<file path="src/rtl/gpio_bus_arbiter_pkg.sv">
// Shared constants, types and helpers for the GPIO memory arbiter.
// Latency: n/a (declarations only).
// Backpressure: n/a.
package gpio_bus_arbiter_pkg;

    localparam int AW = 9;
    localparam int DW = 8;

    // GPIO memory map (top of the 512-byte space)
    localparam logic [AW-1:0] BTN_ADDR = 9'd503;
    localparam logic [AW-1:0] SW_LO    = 9'd504;
    localparam logic [AW-1:0] SW_HI    = 9'd505;
    localparam logic [AW-1:0] LED_LO   = 9'd506;
    localparam logic [AW-1:0] LED_HI   = 9'd507;
    localparam logic [AW-1:0] DIG0     = 9'd508;
    localparam logic [AW-1:0] DIG3     = 9'd511;

    // Buttons and switches are driven by the board, so writes there are dropped
    localparam logic [AW-1:0] RO_LO = BTN_ADDR;
    localparam logic [AW-1:0] RO_HI = SW_HI;

    typedef enum logic [1:0] {IDLE, ISSUE, DONE} gpio_arb_state_t;

    // Fields captured from the winning requester
    typedef struct packed {
        logic          id;
        logic          we;
        logic [AW-1:0] addr;
        logic [DW-1:0] wdata;
    } acc_t;

    // Unsigned, inclusive check against the read-only input window
    function automatic logic is_ro(input logic [AW-1:0] a);
        return (a >= RO_LO) && (a <= RO_HI);
    endfunction

endpackage

</file>
<file path="src/rtl/gpio_bus_arbiter_if.sv">
// Requester handshake and gpiomem port bundle for the GPIO arbiter.
// Latency: n/a (wiring only).
// Backpressure: requesters hold req and fields until gnt.
interface gpio_bus_arbiter_if;
    import gpio_bus_arbiter_pkg::*;

    logic          req0, req1;
    logic          we0, we1;
    logic [AW-1:0] addr0, addr1;
    logic [DW-1:0] wdata0, wdata1;
    logic          gnt0, gnt1;
    logic          done0, done1;
    logic          err0, err1;
    logic [DW-1:0] rdata;
    logic          mem_rw_select;
    logic [AW-1:0] mem_address;
    logic [DW-1:0] mem_data_in;
    logic [DW-1:0] mem_data_out;

    // Arbiter side
    modport slave (
        input  req0, req1, we0, we1, addr0, addr1, wdata0, wdata1, mem_data_out,
        output gnt0, gnt1, done0, done1, err0, err1, rdata,
               mem_rw_select, mem_address, mem_data_in
    );

    // Requester / memory side
    modport master (
        output req0, req1, we0, we1, addr0, addr1, wdata0, wdata1, mem_data_out,
        input  gnt0, gnt1, done0, done1, err0, err1, rdata,
               mem_rw_select, mem_address, mem_data_in
    );

endinterface

</file>
<file path="src/rtl/gpio_bus_arbiter_rr_pick.sv">
// Two-way round-robin picker: lone requester wins, ties go to rr_ptr.
// Latency: combinational.
// Backpressure: none; caller decides when the pick is consumed.
module gpio_rr_pick (
    input  logic [1:0] req,
    input  logic       rr_ptr,
    output logic       valid,
    output logic       winner
);

    // Resolve the winner from the request pair and the fairness pointer
    always_comb begin
        valid  = |req;
        winner = (&req) ? rr_ptr : req[1];
    end

endmodule

</file>
<file path="src/rtl/gpio_bus_arbiter.sv">
// Round-robin arbiter and IDLE->ISSUE->DONE sequencer for the 512x8 GPIO memory.
// Latency: req seen in IDLE at T -> gnt at T+1 -> done/rdata at T+2; one access per 3 cycles.
// Backpressure: requests are only sampled in IDLE; a losing requester keeps req high.
module gpio_bus_arbiter
    import gpio_bus_arbiter_pkg::*;
(
    input  logic                clk,
    input  logic                reset,
    gpio_bus_arbiter_if.slave   bus
);

    gpio_arb_state_t state, state_nxt;
    acc_t            lat;
    logic            rr_ptr;
    logic [DW-1:0]   rdata_q;
    logic            pick_vld;
    logic            pick_id;
    logic            ro_hit;

    gpio_rr_pick u_pick (
        .req    ({bus.req1, bus.req0}),
        .rr_ptr (rr_ptr),
        .valid  (pick_vld),
        .winner (pick_id)
    );

    assign ro_hit = is_ro(lat.addr);

    // State register; async reset abandons any in-flight access
    always_ff @(posedge clk or posedge reset) begin
        if (reset) state <= IDLE;
        else       state <= state_nxt;
    end

    // Next-state: wait for a request, then one cycle each in ISSUE and DONE
    always_comb begin
        state_nxt = state;
        case (state)
            IDLE:    if (pick_vld) state_nxt = ISSUE;
            ISSUE:   state_nxt = DONE;
            DONE:    state_nxt = IDLE;
            default: state_nxt = IDLE;
        endcase
    end

    // Capture the winner's fields and hand priority to the other requester
    always_ff @(posedge clk or posedge reset) begin
        if (reset) begin
            lat    <= '0;
            rr_ptr <= 1'b0;
        end else if (state == IDLE && pick_vld) begin
            lat.id    <= pick_id;
            lat.we    <= pick_id ? bus.we1    : bus.we0;
            lat.addr  <= pick_id ? bus.addr1  : bus.addr0;
            lat.wdata <= pick_id ? bus.wdata1 : bus.wdata0;
            rr_ptr    <= ~pick_id;
        end
    end

    // Memory output is sampled at the end of ISSUE and held until the next access
    always_ff @(posedge clk or posedge reset) begin
        if (reset)               rdata_q <= '0;
        else if (state == ISSUE) rdata_q <= bus.mem_data_out;
    end

    // Output decode from state and latched fields; strobe only in ISSUE, never into RO window
    always_comb begin
        bus.gnt0          = 1'b0;
        bus.gnt1          = 1'b0;
        bus.done0         = 1'b0;
        bus.done1         = 1'b0;
        bus.err0          = 1'b0;
        bus.err1          = 1'b0;
        bus.mem_rw_select = 1'b0;
        bus.mem_address   = lat.addr;
        bus.mem_data_in   = lat.wdata;
        bus.rdata         = rdata_q;
        case (state)
            ISSUE: begin
                bus.gnt0          = ~lat.id;
                bus.gnt1          =  lat.id;
                bus.mem_rw_select = lat.we & ~ro_hit;
            end
            DONE: begin
                bus.done0 = ~lat.id;
                bus.done1 =  lat.id;
                bus.err0  = ~lat.id & lat.we & ro_hit;
                bus.err1  =  lat.id & lat.we & ro_hit;
            end
            default: ;
        endcase
    end

endmodule

</file>
<file path="src/flat_wrapper.sv">
// flat-port wrapper written by rule: the top's interface ports become plain ports
module gpio_bus_arbiter_flat import gpio_bus_arbiter_pkg::*;
  (clk, reset, bus_req0, bus_req1, bus_we0, bus_we1, bus_addr0, bus_addr1, bus_wdata0, bus_wdata1, bus_mem_data_out, bus_gnt0, bus_gnt1, bus_done0, bus_done1, bus_err0, bus_err1, bus_rdata, bus_mem_rw_select, bus_mem_address, bus_mem_data_in);
  gpio_bus_arbiter_if bus_i ();
  input  logic clk;
  input  logic reset;
  input wire logic [$bits(bus_i.req0)-1:0] bus_req0;
  input wire logic [$bits(bus_i.req1)-1:0] bus_req1;
  input wire logic [$bits(bus_i.we0)-1:0] bus_we0;
  input wire logic [$bits(bus_i.we1)-1:0] bus_we1;
  input wire logic [$bits(bus_i.addr0)-1:0] bus_addr0;
  input wire logic [$bits(bus_i.addr1)-1:0] bus_addr1;
  input wire logic [$bits(bus_i.wdata0)-1:0] bus_wdata0;
  input wire logic [$bits(bus_i.wdata1)-1:0] bus_wdata1;
  input wire logic [$bits(bus_i.mem_data_out)-1:0] bus_mem_data_out;
  output wire logic [$bits(bus_i.gnt0)-1:0] bus_gnt0;
  output wire logic [$bits(bus_i.gnt1)-1:0] bus_gnt1;
  output wire logic [$bits(bus_i.done0)-1:0] bus_done0;
  output wire logic [$bits(bus_i.done1)-1:0] bus_done1;
  output wire logic [$bits(bus_i.err0)-1:0] bus_err0;
  output wire logic [$bits(bus_i.err1)-1:0] bus_err1;
  output wire logic [$bits(bus_i.rdata)-1:0] bus_rdata;
  output wire logic [$bits(bus_i.mem_rw_select)-1:0] bus_mem_rw_select;
  output wire logic [$bits(bus_i.mem_address)-1:0] bus_mem_address;
  output wire logic [$bits(bus_i.mem_data_in)-1:0] bus_mem_data_in;
  assign bus_i.req0 = bus_req0;
  assign bus_i.req1 = bus_req1;
  assign bus_i.we0 = bus_we0;
  assign bus_i.we1 = bus_we1;
  assign bus_i.addr0 = bus_addr0;
  assign bus_i.addr1 = bus_addr1;
  assign bus_i.wdata0 = bus_wdata0;
  assign bus_i.wdata1 = bus_wdata1;
  assign bus_i.mem_data_out = bus_mem_data_out;
  assign bus_gnt0 = bus_i.gnt0;
  assign bus_gnt1 = bus_i.gnt1;
  assign bus_done0 = bus_i.done0;
  assign bus_done1 = bus_i.done1;
  assign bus_err0 = bus_i.err0;
  assign bus_err1 = bus_i.err1;
  assign bus_rdata = bus_i.rdata;
  assign bus_mem_rw_select = bus_i.mem_rw_select;
  assign bus_mem_address = bus_i.mem_address;
  assign bus_mem_data_in = bus_i.mem_data_in;
  gpio_bus_arbiter u_core (.clk(clk), .reset(reset), .bus(bus_i));
endmodule
</file>
<file path="config.mk">
export PLATFORM = ihp-sg13g2
export DESIGN_NAME = gpio_bus_arbiter_flat
export DESIGN_NICKNAME = d
export VERILOG_FILES = /design/src/rtl/gpio_bus_arbiter_pkg.sv /design/src/rtl/gpio_bus_arbiter_if.sv /design/src/rtl/gpio_bus_arbiter_rr_pick.sv /design/src/rtl/gpio_bus_arbiter.sv /design/src/flat_wrapper.sv
export SDC_FILE = /design/constraint.sdc
export NUM_CORES = 1
export LEC_CHECK = 0
export BUFFER_PORTS_ARGS = -buffer_cell sg13g2_buf_2
export CAP_MARGIN = 25
export CORE_UTILIZATION = 47
export DETAILED_ROUTE_END_ITERATION = 8
export HOLD_SLACK_MARGIN = 0.15
export PLACE_DENSITY_LB_ADDON = 0.1
export SLEW_MARGIN = 20
export SYNTH_ARGS = -nofsm -noshare
export SYNTH_HDL_FRONTEND = slang
export SYNTH_SLANG_ARGS = --single-unit
</file>
<file path="constraint.sdc">
create_clock -name clk -period 1.15 [get_ports clk]
set_clock_uncertainty 0.1 [all_clocks]
set_input_delay 0.1725 -clock clk [delete_from_list [all_inputs] [get_ports clk]]
set_output_delay 0.1725 -clock clk [all_outputs]
set_load 0.005 [all_outputs]
</file>
==> results of run 1 <==
[through the flow]
step           TNS, ps  instance area (sq um)  utilization [%]  power (uW)
2_1_floorplan        0                   2644                -        3233
3_3_place_gp         0                   3195            59.80        3598
3_5_place_dp         0                   3195            59.80        3648
4_1_cts         -33.81                   4099            76.71        4343
5_1_grt         -238.0                   4168            78.00        4642
6_report        -17.41                   4168            78.00        4421
[cell families (layout without fill, tap and decap cells)]
group / Yosys count / in the layout
and+or+nand+nor: 58 / 58
AOI/OAI and AO/OA: 23 / 23
DFF: 30 / 30
muxes: 8 / 8
buffers and inverters: 28 / 162
[placed cells by master, fill, tap and decap left out, drive strengths merged, types with 2 or more instances in the layout]
cell type    instances
a21o                 3
a22oi               18
and3                 2
buf                112
dfrbpq              30
dlygate4sd3         44
inv                  6
mux2                 8
nand2               41
nand3                2
nor2                 3
nor2b                5
[cell type report]
type / count / area [sq um]
inverter: 4 / 23.59
clock buffer: 9 / 130.6
sequential: 30 / 1488
clock inverter: 2 / 10.89
fill: 221 / 1176
timing repair buffer: 147 / 1635
multi-input combinational: 89 / 880.0
[sequential cells by signal (all words and copies together) (netlist names)]
name / count
u_core.bus.mem_address: 9
u_core.bus.mem_data_in: 8
u_core.bus.rdata: 8
u_core.lat: 2
u_core.state: 2
u_core.rr_ptr: 1
[final timing paths]
path                                                start  cells past startpoint                         to
worst max-delay path            u_core.bus.mem_address[8]                      5                   bus_err0
worst min-delay path                                reset                      2            u_core.state[1]
worst max register to register            u_core.state[0]                      6  u_core.bus.mem_address[5]
worst min register to register        u_core.bus.rdata[4]                      1        u_core.bus.rdata[4]
max in group asynchronous                           reset                      3             u_core.lat[17]
min in group clk                      u_core.bus.rdata[4]                      1        u_core.bus.rdata[4]
[routing by layer]
metal / GRT usage, % / up-vias
Metal1: - / 770
Metal2: 21.90 / 646
Metal3: 10.41 / 40
Metal4: 0 / 0
Metal5: 0 / -
[power by group through the flow]
stage          Combinational [uW]  Sequential, uW  Clock, uW
2_1_floorplan                 945            2290          0
3_3_place_gp                 1260            2330          0
3_5_place_dp                 1300            2350          0
4_1_cts                      1440            2350        551
5_1_grt                      1640            2400        597
6_report                     1510            2370        544
[repair_timing]
item	4_1_cts	5_1_grt
gates resized for setup	10	6
hold buffers	44	0
pin swaps	3	2
endpoints found under the hold margin	26	0
endpoints found under the setup margin	4	5
setup buffers	3	7
==> results.md, run 1 <==
Pwr:
- For this design the ratio of total power to cell area is approximately 1100 nW/um^2.
- For this design the total switching power over the nets is roughly 1100 uW.
- The static leakage is 0.1135 uW.
- The power share of the clock group is 12.3%.
- Internal power comes to 3312 uW.
- The share of total power consumed by net switching is 25.09%.
- The share of total power dissipated in sequential elements is a little over half.
- VDD sags by at most approximately 10 mV.
- The share of total power dissipated in combinational logic is between 30% and 40%.

GRT:
- Global routing consumed, over all layers together, about 7.7% of the routing resources.
- Entering global routing, the biggest net connects 9 pins.
- The first global-routing pass estimated just over 10 mm of wire.
- After global routing the overflow that remains totals 0.
- The via count of the first global-routing pass is ~1,500.
- The initial antenna violation count was 0.

Final layout:
- The layout overhead on the synthesized area is 57.65%.
- The count of inserted antenna diode cells is 0.
- The fraction of final layout cells with drive strength greater than 1 is 39.50%.
- At the end of the flow, the number of nets in the layout was 329.
- The final standard cell count with taps included and fillers excluded is roughly 280.

Route:
- The total DRC errors in the routed layout is 0.
- The sum of Metal3 wire segment lengths after detailed routing is approximately 2.6 mm.
- The post-detailed-route via-to-cell ratio is around 5.2.
- The detailed-router iteration count before antenna repair is 4.
- The routed length on Metal4 is roughly 180 um.
- The detailed router put a total of roughly 4 mm of wire on Metal2.
- After detailed routing, the total wire length is 6.747 mm.
- The detailed router finished its first iteration with 80 violations.
- Across all layers, the routed design uses between 1,000 and 1,500 vias.
- The detail route stage leaves a number of antenna-violating nets equal to 0.
- The average detailed-routed wire length per instance is approximately 24 um.
- The top layer reached by signal wires is Metal4.

Yosys:
- By area the synthesized netlist is led by dfrbpq_1 56%, nand2_1 11%, a22oi_1 7.4%, mux2_1 5.5%, buf_1 4.7%.
- Among all flip-flop cells after synthesis, the most frequent one is dfrbpq_1.
- The number of warnings printed during yosys synthesis is 1.
- The share of Yosys cell area claimed by the top area cell type is roughly 56%.
- Multiplexer cells account for ~5.5% of the synthesized area.
- The synthesized netlist contains 22 unique library cells.
- Ranked by instance count, the synthesized netlist is headed by 41 x nand2_1, 30 x dfrbpq_1, 18 x a22oi_1.
- The part of the Yosys area used for sequential elements is ~56%.
- The cell count after synthesis came out at 147.
- The netlist area before placement is between 2000 and 3000 sq um.
- The largest family of logic cells by synthesized area is simple AND/OR/NAND/NOR gates.
- Dividing the synthesized area by the synthesized cell count gives approximately 18 sq um.
- The net count after synthesis is between 150 and 200.
- The fraction of synthesized cell area in xor and xnor cells is 0%.
- The cell type with the largest total area after synthesis is dfrbpq_1.
- Among all cell types in the netlist, the one instantiated most often is nand2_1.
- The synthesized design contains 30 register bits.
- Summing the areas of all and, or, nand and nor instances in the mapped netlist gives around 18% of the synthesized area.
- The post-synthesis compound-gate area fraction is under 10%.

Clocking:
- The register clock-pin slew on the reported worst setup and hold paths is 40 ps.
- No sink is reached through more buffers than the 2 on the longest clock path.
- The root buffer cell chosen for the clock tree is buf_4.
- The clock latency of the later-clocked register in the worst-skew pair is 210 ps.
- The TritonCTS clock tree is built.
- In this run the number of H-tree levels came out at 3.
- Clock tree synthesis inserted a total of 9 buffers.
- Counting every sink on the clock net gives 30.

Setup path:
- Together, buffers and inverters on the worst path number 1.
- The signal on the critical path passes through nand3_1 -> or2_1 -> a21o_1 -> nor2b_1 -> buf_2.
- The required time at the worst-slack endpoint is slightly below 900 ps.
- Along the worst path, the maximum fanout reaches 4.
- The category of the worst setup path capture point is an output pin.
- Broken down by cell family, the worst path's largest delay share belongs to simple AND/OR/NAND/NOR gates.
- In this design, the stage delay of the slowest critical-path cell is approximately 210 ps.
- The slowest stage of the critical path belongs to the cell dfrbpq_2.
- Data arrives at the worst endpoint at 890 ps.
- The critical setup path kind is reg2out.
- Setup slack on the worst reg-to-reg path comes out at around 110 ps.
- STA classifies the critical path startpoint as a register.

Timing:
- The number of max-fanout violations in the final report is 0.
- Setup repair after global routing could not meet its margin everywhere.
- The worst hold slack across all endpoints is slightly above 200 ps.
- Headroom to the max-slew limit came out at around nine tenths.
- Setup slack on the critical path of the routed design comes to -17.41 ps.
- The final critical path takes up 101.5% of the cycle.
- Setup violations remaining at the end of the flow were counted as 1.
- The final critical-path required period is approximately 1200 ps.
- The final-report hold violation count is 0.
- The max-slew violation count is 0.
- The transition time at the pin with the least slew margin is between 200 and 250 ps.
- Derived from the worst setup path, the maximum achievable clock frequency is roughly 860 MHz.

Die:
- The effective utilization at floorplan is between 40% and 50%.
- The number of I/O pins is 80.
- Measured along the y axis, the die boundary spans 110.0 um.
- The die is between 100 and 150 um wide.
- The die covers 12,100 sq um.
- During tapcell insertion the tool placed 0 well taps.
- The area of the core is 5343 sq um.
- The floorplan has 19 rows.

Placement:
- The half-perimeter wire length of the detailed placement result is roughly 4.8 mm.
- In this run the tool buffered the top-level ports with 79 buffer cells.
- The weighted congestion reported at the end of routability-driven placement is about 0.54.
- Once placement completed, the tool counted placed cells totaling 216.
- At the placement stage, the worst setup path has a slack of roughly 110 ps.

Job:
- Across the run, the number of max-cap violations was 0.

Run status:
- The checks that failed: negative setup slack.
- The run finished, with violations left.

Worst hold path:
- The worst hold path belongs to the class in2async.
No activity file was read; power rests on OpenSTA's default activity.
==> run 2, diff against run 1 <==
--- a/config.mk
+++ b/config.mk
@@ -11,6 +11,7 @@
 export DETAILED_ROUTE_END_ITERATION = 8
 export HOLD_SLACK_MARGIN = 0.15
 export PLACE_DENSITY_LB_ADDON = 0.1
+export SETUP_SLACK_MARGIN = 0.1
 export SLEW_MARGIN = 20
 export SYNTH_ARGS = -nofsm -noshare
 export SYNTH_HDL_FRONTEND = slang
==> constraint.sdc (replaced) <==
create_clock -name clk -period 1.25 [get_ports clk]
set_clock_uncertainty 0.1 [all_clocks]
set_input_delay 0.1875 -clock clk [delete_from_list [all_inputs] [get_ports clk]]
set_output_delay 0.1875 -clock clk [all_outputs]
set_load 0.005 [all_outputs]
==> results.md, run 2 (synthesized netlist as in run 1, its figures left out) <==
Run status:
- The flow ran to the end, and the final reports show no timing, DRC or antenna violations.

Setup path:
- The largest fanout on the critical path is 4.
- Following the worst setup path forward leads to its endpoint at bus_err0.
- The critical path is of the reg2out type.
- Data on the critical path is required at its endpoint by about 960 ps.
- Across all register-to-register paths, the minimum setup slack is 150 ps.
- Data on the critical path arrives at its endpoint at just under 900 ps.
- The worst setup path is captured at an output pin.
- The type of element launching the critical path is a register.
- Counting cells, the worst reg-to-reg path comes to 5.
- In this run the critical register-to-register path is launched from u_core.state[1].
- In this design, the stage delay of the slowest critical-path cell is 210 ps.
- The capturing point of the worst reg2reg path is u_core.bus.mem_address[2].
- The critical path launch point is u_core.bus.mem_address[7].
- On the critical path, the stage with the largest delay is an instance of dfrbpq_2.
- Walking the worst path, the cells encountered are nand3_1 -> or2_1 -> a21o_1 -> nor2b_1 -> buf_2.

Die:
- The floorplan step defined a die boundary enclosing 12,100 sq um.
- The effective utilization at floorplan is about half.
- The number of I/O pins is 80.
- The initialized floorplan defines 19 standard-cell rows.
- The area of the core is between 5000 and 6000 sq um.
- The number of tap cells inserted is 0.
- The die boundary height is ~110 um.
- In this run the horizontal extent of the chip is ~110 um.

Pwr:
- Summed over all cells, the static leakage comes to approximately 0.11 uW.
- Power spread over the standard cell area amounts to a little under 1000 nW/um^2.
- The worst-case IR drop observed on VDD is slightly below 20 mV.

Clocking:
- The root buffer cell is buf_4.
- In this run, CTS created clock tree buffers numbering 9.
- The longest clock path from root to sink contains 2 buffers.
- The count of H-tree levels built during CTS is 3.
- The clock sink count is 30.
- The clock latency of the later-clocked register in the worst-skew pair is ~220 ps.
- TritonCTS built the clock tree.
- Clock-pin slew was measured on the worst setup and hold paths at 40 ps.

Worst hold path:
- The worst hold path belongs to the class in2async.

Route:
- Detailed routing placed a total of 2.628 mm of wire on Metal3.
- The detailed router finished its first iteration with 63 violations.
- Before antenna repair, the detailed router went through 4 iterations.
- The routed length on Metal2 is approximately 4.6 mm.
- Detailed routing placed a total of roughly 280 um of wire on Metal4.
- After detailed routing, the average wire length per cell comes to 26.58 um.
- The remaining antenna violation count after routing is 0.
- The wire length after detailed routing is 7.550 mm.
- Dividing the detail-routed via count by the number of cells gives 5.250.
- The total via count after detailed routing is ~1,500.
- In the routed design, unresolved DRC markers number 0.

Timing:
- The final-report hold violation count is 0.
- In the post-route analysis, the smallest setup slack over all paths is 76.30 ps.
- The setup violation total in the final timing report is 0.
- The worst max-slew margin expressed relative to the limit is about 87%.
- The final sum of negative setup slack is 0 ps.
- The final critical-path required period is roughly 1200 ps.
- Setup repair after global routing could not meet its margin everywhere.
- The maximum clock frequency is about 850 MHz.
- The worst path uses a little over nine tenths of the clock period.
- The number of max-fanout violations in the final report is 0.
- At the pin with the least slew margin, the transition time is approximately 330 ps.
- The max-slew violation count was 0.

Placement:
- Timing analysis after detailed placement gives a worst setup slack of 162.6 ps.
- At the end of routability-driven placement, the weighted congestion stood at 0.5448.
- Detailed placement finished with a half-perimeter wire length of around 4.8 mm.
- The count of buffers added on input and output ports is 79.
- The total placed cells including tap cells is between 200 and 250.

Final layout:
- The most common cell after layout, fill and taps aside is buf_2.
- The count of inserted antenna diode cells is 0.
- The register with the most flip-flops in the layout has 9 of them.
- The top cell types in the final layout, fill and taps aside, are 81 x buf_2, 44 x dlygate4sd3_1, 40 x nand2_1, 22 x buf_1, 19 x dfrbpq_1.
- The final standard cell count with taps included and fillers excluded is between 200 and 300.
- Compared with the post-synthesis result, the final layout area differs by 59.57%.
- The final net count is around 330.
- The number of fillers in the final layout is 233.
- In the final layout, the share of cells above drive strength 1 is a little under 40%.

GRT:
- The via count of the first global-routing pass is around 1,500.
- The global-route congestion overflow total is 0.
- In the global route stage, overall resource usage came out at 8.616%.
- Entering global routing, the biggest net connects 9 pins.
- The first global-routing pass estimated approximately 11 mm of wire.
- The initial antenna violation count is 0.

Job:
- Across the run, the number of max-cap violations was 0.
run 2: changes by cell type in the layout (fill, tap and decap cells not counted):
cell and delta:
dfrbpq_2 +1, buf_2 -3, buf_1 +4, buf_8 +2
dfrbpq_1 -1
run 2: worst min-delay path by stage:
stage                                           end                 from  cells past startpoint
after detailed placement        u_core.bus.rdata[7]  u_core.bus.rdata[7]                      1
after global routing                u_core.state[0]                reset                      2
after global placement          u_core.bus.rdata[3]  u_core.bus.rdata[3]                      1
after CTS                           u_core.state[1]                reset                      2
final                               u_core.state[0]                reset                      2
after floorplan           u_core.bus.mem_address[0]         bus_addr0[0]                      2
run 2: repair_timing:
item,CTS,global route
resized for setup,9,8
hold buffers,44,0
hold endpoints to repair,26,0
setup buffers,8,5
gates cloned,0,0
pin swaps,3,2
setup endpoints to repair,5,8
run 2: through the flow:
stage / area, sq um / util (%) / hold WS (ps) / total power, uW
floorplan: 2644 / - / 181.0 / 2974
global placement: 3222 / 60.31 / 207.7 / 3324
detailed placement: 3222 / 60.31 / 212.0 / 3380
CTS: 4162 / 77.89 / 203.9 / 4050
global route: 4218 / 78.95 / 202.1 / 4352
finish: 4218 / 78.95 / 202.0 / 4142
run 2: layer usage:
| metal | up-vias | part of all wire, % | global-route usage [%] |
|---|---|---|---|
| Metal5 | - | 0 | 0 |
| Metal4 | 0 | 3.7 | 0 |
| Metal3 | 42 | 35 | 10.38 |
| Metal2 | 674 | 61 | 26.30 |
| Metal1 | 775 | - | - |
run 2: area by class of cell:
type	count	area (sq um)	area share, %
Clock buffer	9	130.6	3.097
Multi-Input combinational cell	89	880.0	20.86
Clock inverter	2	10.89	0.2581
Timing Repair Buffer	150	1684	39.91
Sequential cell	30	1490	35.31
Inverter	4	23.59	0.5591
run 2: worst max-delay path: cells and delay by family, from the launching register on:
| family | cells | cell delay (ps) |
|---|---|---|
| buf+inv | 1 | 90 |
| simple gates | 3 | 250 |
| flops | 1 | 210 |
| compound gates | 1 | 120 |
run 2: where the power goes:
part           internal (uW)  total (uW)  switching (uW)
clock network            268         515             247
logic                    818        1450             629
registers               1990        2180             193
==> run 3, diff against run 2 <==
--- a/config.mk
+++ b/config.mk
@@ -7,7 +7,7 @@
 export LEC_CHECK = 0
 export BUFFER_PORTS_ARGS = -buffer_cell sg13g2_buf_2
 export CAP_MARGIN = 25
-export CORE_UTILIZATION = 47
+export CORE_UTILIZATION = 32
 export DETAILED_ROUTE_END_ITERATION = 8
 export HOLD_SLACK_MARGIN = 0.15
 export PLACE_DENSITY_LB_ADDON = 0.1
==> constraint.sdc (replaced) <==
create_clock -name clk -period 1.25 [get_ports clk]
set_clock_uncertainty 0.1 [all_clocks]
set_input_delay 0.0625 -clock clk [delete_from_list [all_inputs] [get_ports clk]]
set_output_delay 0.0625 -clock clk [all_outputs]
set_load 0.005 [all_outputs]
==> results.md, run 3 (synthesized netlist as in run 1, its figures left out) <==
Worst hold path:
- The path class of the lowest-slack min-delay path is reg2reg.
- The worst hold path begins at u_core.state[1].

Timing:
- Headroom to the max-slew limit came out at about nine tenths.
- The number of max-fanout violations in the final report was 0.
- The final-report hold violation count is 0.
- The final critical-path required period is between 1000 and 1500 ps.
- The final worst-path cycle share is between 80% and 90%.
- The worst setup slack after layout is roughly 180 ps.
- The transition time at the pin with the least slew margin is approximately 230 ps.
- The setup violation total in the final timing report is 0.
- The max-slew violation count was 0.
- Setup repair after global routing could not meet its margin everywhere.
- After routing, the total negative slack on setup checks comes to 0 ps.
- The maximum clock frequency is around 930 MHz.

Pwr:
- Power spread over the standard cell area amounts to between 900 and 1000 nW/um^2.
- VDD sags by at most 9.875 mV.
- In this run the static leakage power is approximately 0.27 uW.
- The power consumption is ~4000 uW.

Die:
- For this design the top-level I/O count stands at 80.
- The area of the core is a little under 8000 sq um.
- The initial utilization of the core area, before any placement, comes to between 30 and 40%.
- The die is roughly 130 um wide.
- The die covers about 16,000 sq um.
- After floorplanning, the core was divided into 23 placement rows.
- The die boundary height is 125.9 um.
- The number of tap cells inserted is 0.

Route:
- For this run, the detailed router's first-pass iteration total came to 4.
- After detailed routing, the average wire length per cell comes to 25.59 um.
- After detailed routing, the number of remaining DRC violations is 0.
- The post-detailed-route via-to-cell ratio is about 5.1.
- The count of nets left with antenna violations once routing finished came out at 0.
- After detailed routing, the total wire length is roughly 7.0 mm.
- The number of design-rule violations left by the first detailed-router iteration is 84.
- The total via count after detailed routing is 1,401.

Clocking:
- The count of H-tree levels built during CTS is 3.
- The register clock-pin slew on the reported worst setup and hold paths is approximately 40 ps.
- The TritonCTS buffer count is 9.
- For the worst-skew pair, the clock arrives at the later sink with an insertion delay of about 220 ps.
- TritonCTS built the clock tree.
- The buffer levels on the longest clock path is 2.
- CTS placed an instance of buf_4 at the clock tree root.
- Counting every sink on the clock net gives 30.

Final layout:
- The number of antenna diodes in the final layout is 0.
- The library cell used most frequently in the layout, excluding fill and tap cells, is buf_2.
- The fraction of final layout cells with drive strength greater than 1 is between 30% and 40%.
- For this run, the post-layout net count is 321.
- The number of flip-flops under the largest register name is 9.
- In the layout the commonest cells are 82 x buf_2, 46 x dlygate4sd3_1, 41 x nand2_1, 25 x dfrbpq_1, 18 x a22oi_1.
- Registers take around 1500 sq um.
- The area growth from synthesis to layout is 54.36%.
- The footprint of the multi-input gates is 863.7 sq um.
- The number of fillers in the final layout is 452.

Placement:
- Detailed placement ended at an HPWL of ~5 mm.
- At the end of routability-driven placement, the weighted congestion stood at 0.5244.
- Before CTS, the worst setup slack after placement is around 230 ps.
- The count of buffers added on input and output ports is 79.

Setup path:
- The cell seen most often among critical-path stages is buf_2.
- The worst register-to-register path begins at u_core.state[0].
- Data on the critical path is required at its endpoint by about 1300 ps.
- The worst setup path is captured at a register.
- Among all stages on the critical path, the largest delay is contributed by dlygate4sd3_1.
- The critical path launch point is bus_req0.
- For this run, the slowest stage of the critical path takes 360 ps.
- The critical setup path kind is in2reg.
- The largest fanout on the critical path is 7.
- The worst setup path is launched from an input pin.
- Grouping stages by cell kind, the critical path spends the most delay in buffers and inverters.
- The signal arrival time at the worst endpoint is ~1100 ps.
- Traced cell by cell, the critical path runs through dlygate4sd3_1 -> buf_2 -> nand2b_1 -> and3_1 -> buf_2 -> a22oi_1 -> nand2_1.
- The number of buffers and inverters on the critical path is 3.

GRT:
- The via count of the first global-routing pass is 1,526.
- The first global-routing pass estimated approximately 10 mm of wire.
- The initial antenna violation count is 0.
- The total track usage is under 10%.
- The maximum number of pins on one net before global-route repair is 9.
- After global routing the overflow that remains totals 0.

Job:
- The number of violations of the max-capacitance limit is 0.

Run status:
- The run finished with clean final reports.
run 3: cell count changes in the layout (fill, tap and decap cells not counted), moves of 2 or more:
cell           previous run  this run
buf_1                    22        11
dfrbpq_1                 19        25
dfrbpq_2                 11         5
buf_8                     3         0
dlygate4sd3_1            44        46
nor2b_1                   2         4
nor2b_2                   3         1
run 3: worst paths after layout:
path | endpoint | slack (ps) | cells past startpoint
max reg2reg | u_core.bus.mem_data_in[7] | 230 | 5
max | u_core.bus.mem_data_in[7] | 180 | 7
min | u_core.state[1] | 210 | 1
min in group asynchronous | u_core.bus.mem_address[8] | 230 | 3
min reg2reg | u_core.state[1] | 210 | 1
max in group asynchronous | u_core.bus.mem_data_in[1] | 770 | 3
run 3: area by class of cell:
| class | instances | area share, % |
|---|---|---|
| clock buffer | 9 | 3.201 |
| clock inverter | 2 | 0.2668 |
| inverter | 4 | 0.5336 |
| multi-input combinational | 89 | 21.16 |
| sequential | 30 | 36.24 |
| timing repair buffer | 139 | 38.59 |
run 3: repair_timing:
action                                  4_1_cts  5_1_grt
endpoints found under the setup margin        1        3
pin swaps                                     0        3
resized for setup                             1        6
hold endpoints to repair                     29        0
setup buffers                                 0        1
hold buffers                                 46        0
run 3: per-stage QoR:
stage | utilization, % | instances | cell area [sq um] | hold slack [ps]
after detailed placement | 40.36 | 215 | 3166 | 124.8
after global placement | 40.36 | 215 | 3166 | 121.4
after global routing | 52.01 | 273 | 4081 | 224.0
after floorplan | - | 147 | 2644 | 56.00
after CTS | 51.78 | 272 | 4062 | 212.1
final | 52.01 | 273 | 4081 | 208.2
run 3: power breakdown:
| part | total (uW) | internal, uW | switching (uW) |
|---|---|---|---|
| Combinational | 1240 | 708 | 529 |
| Sequential | 2170 | 1970 | 196 |
| Clock | 507 | 268 | 239 |
run 3: per-layer routing:
layer   up-vias  GRT usage (%)  wire length (um)
Metal5        -              0                 0
Metal4        0              0                86
Metal3       28          8.883              2810
Metal2      622          16.97              4091
Metal1      751              -                 -
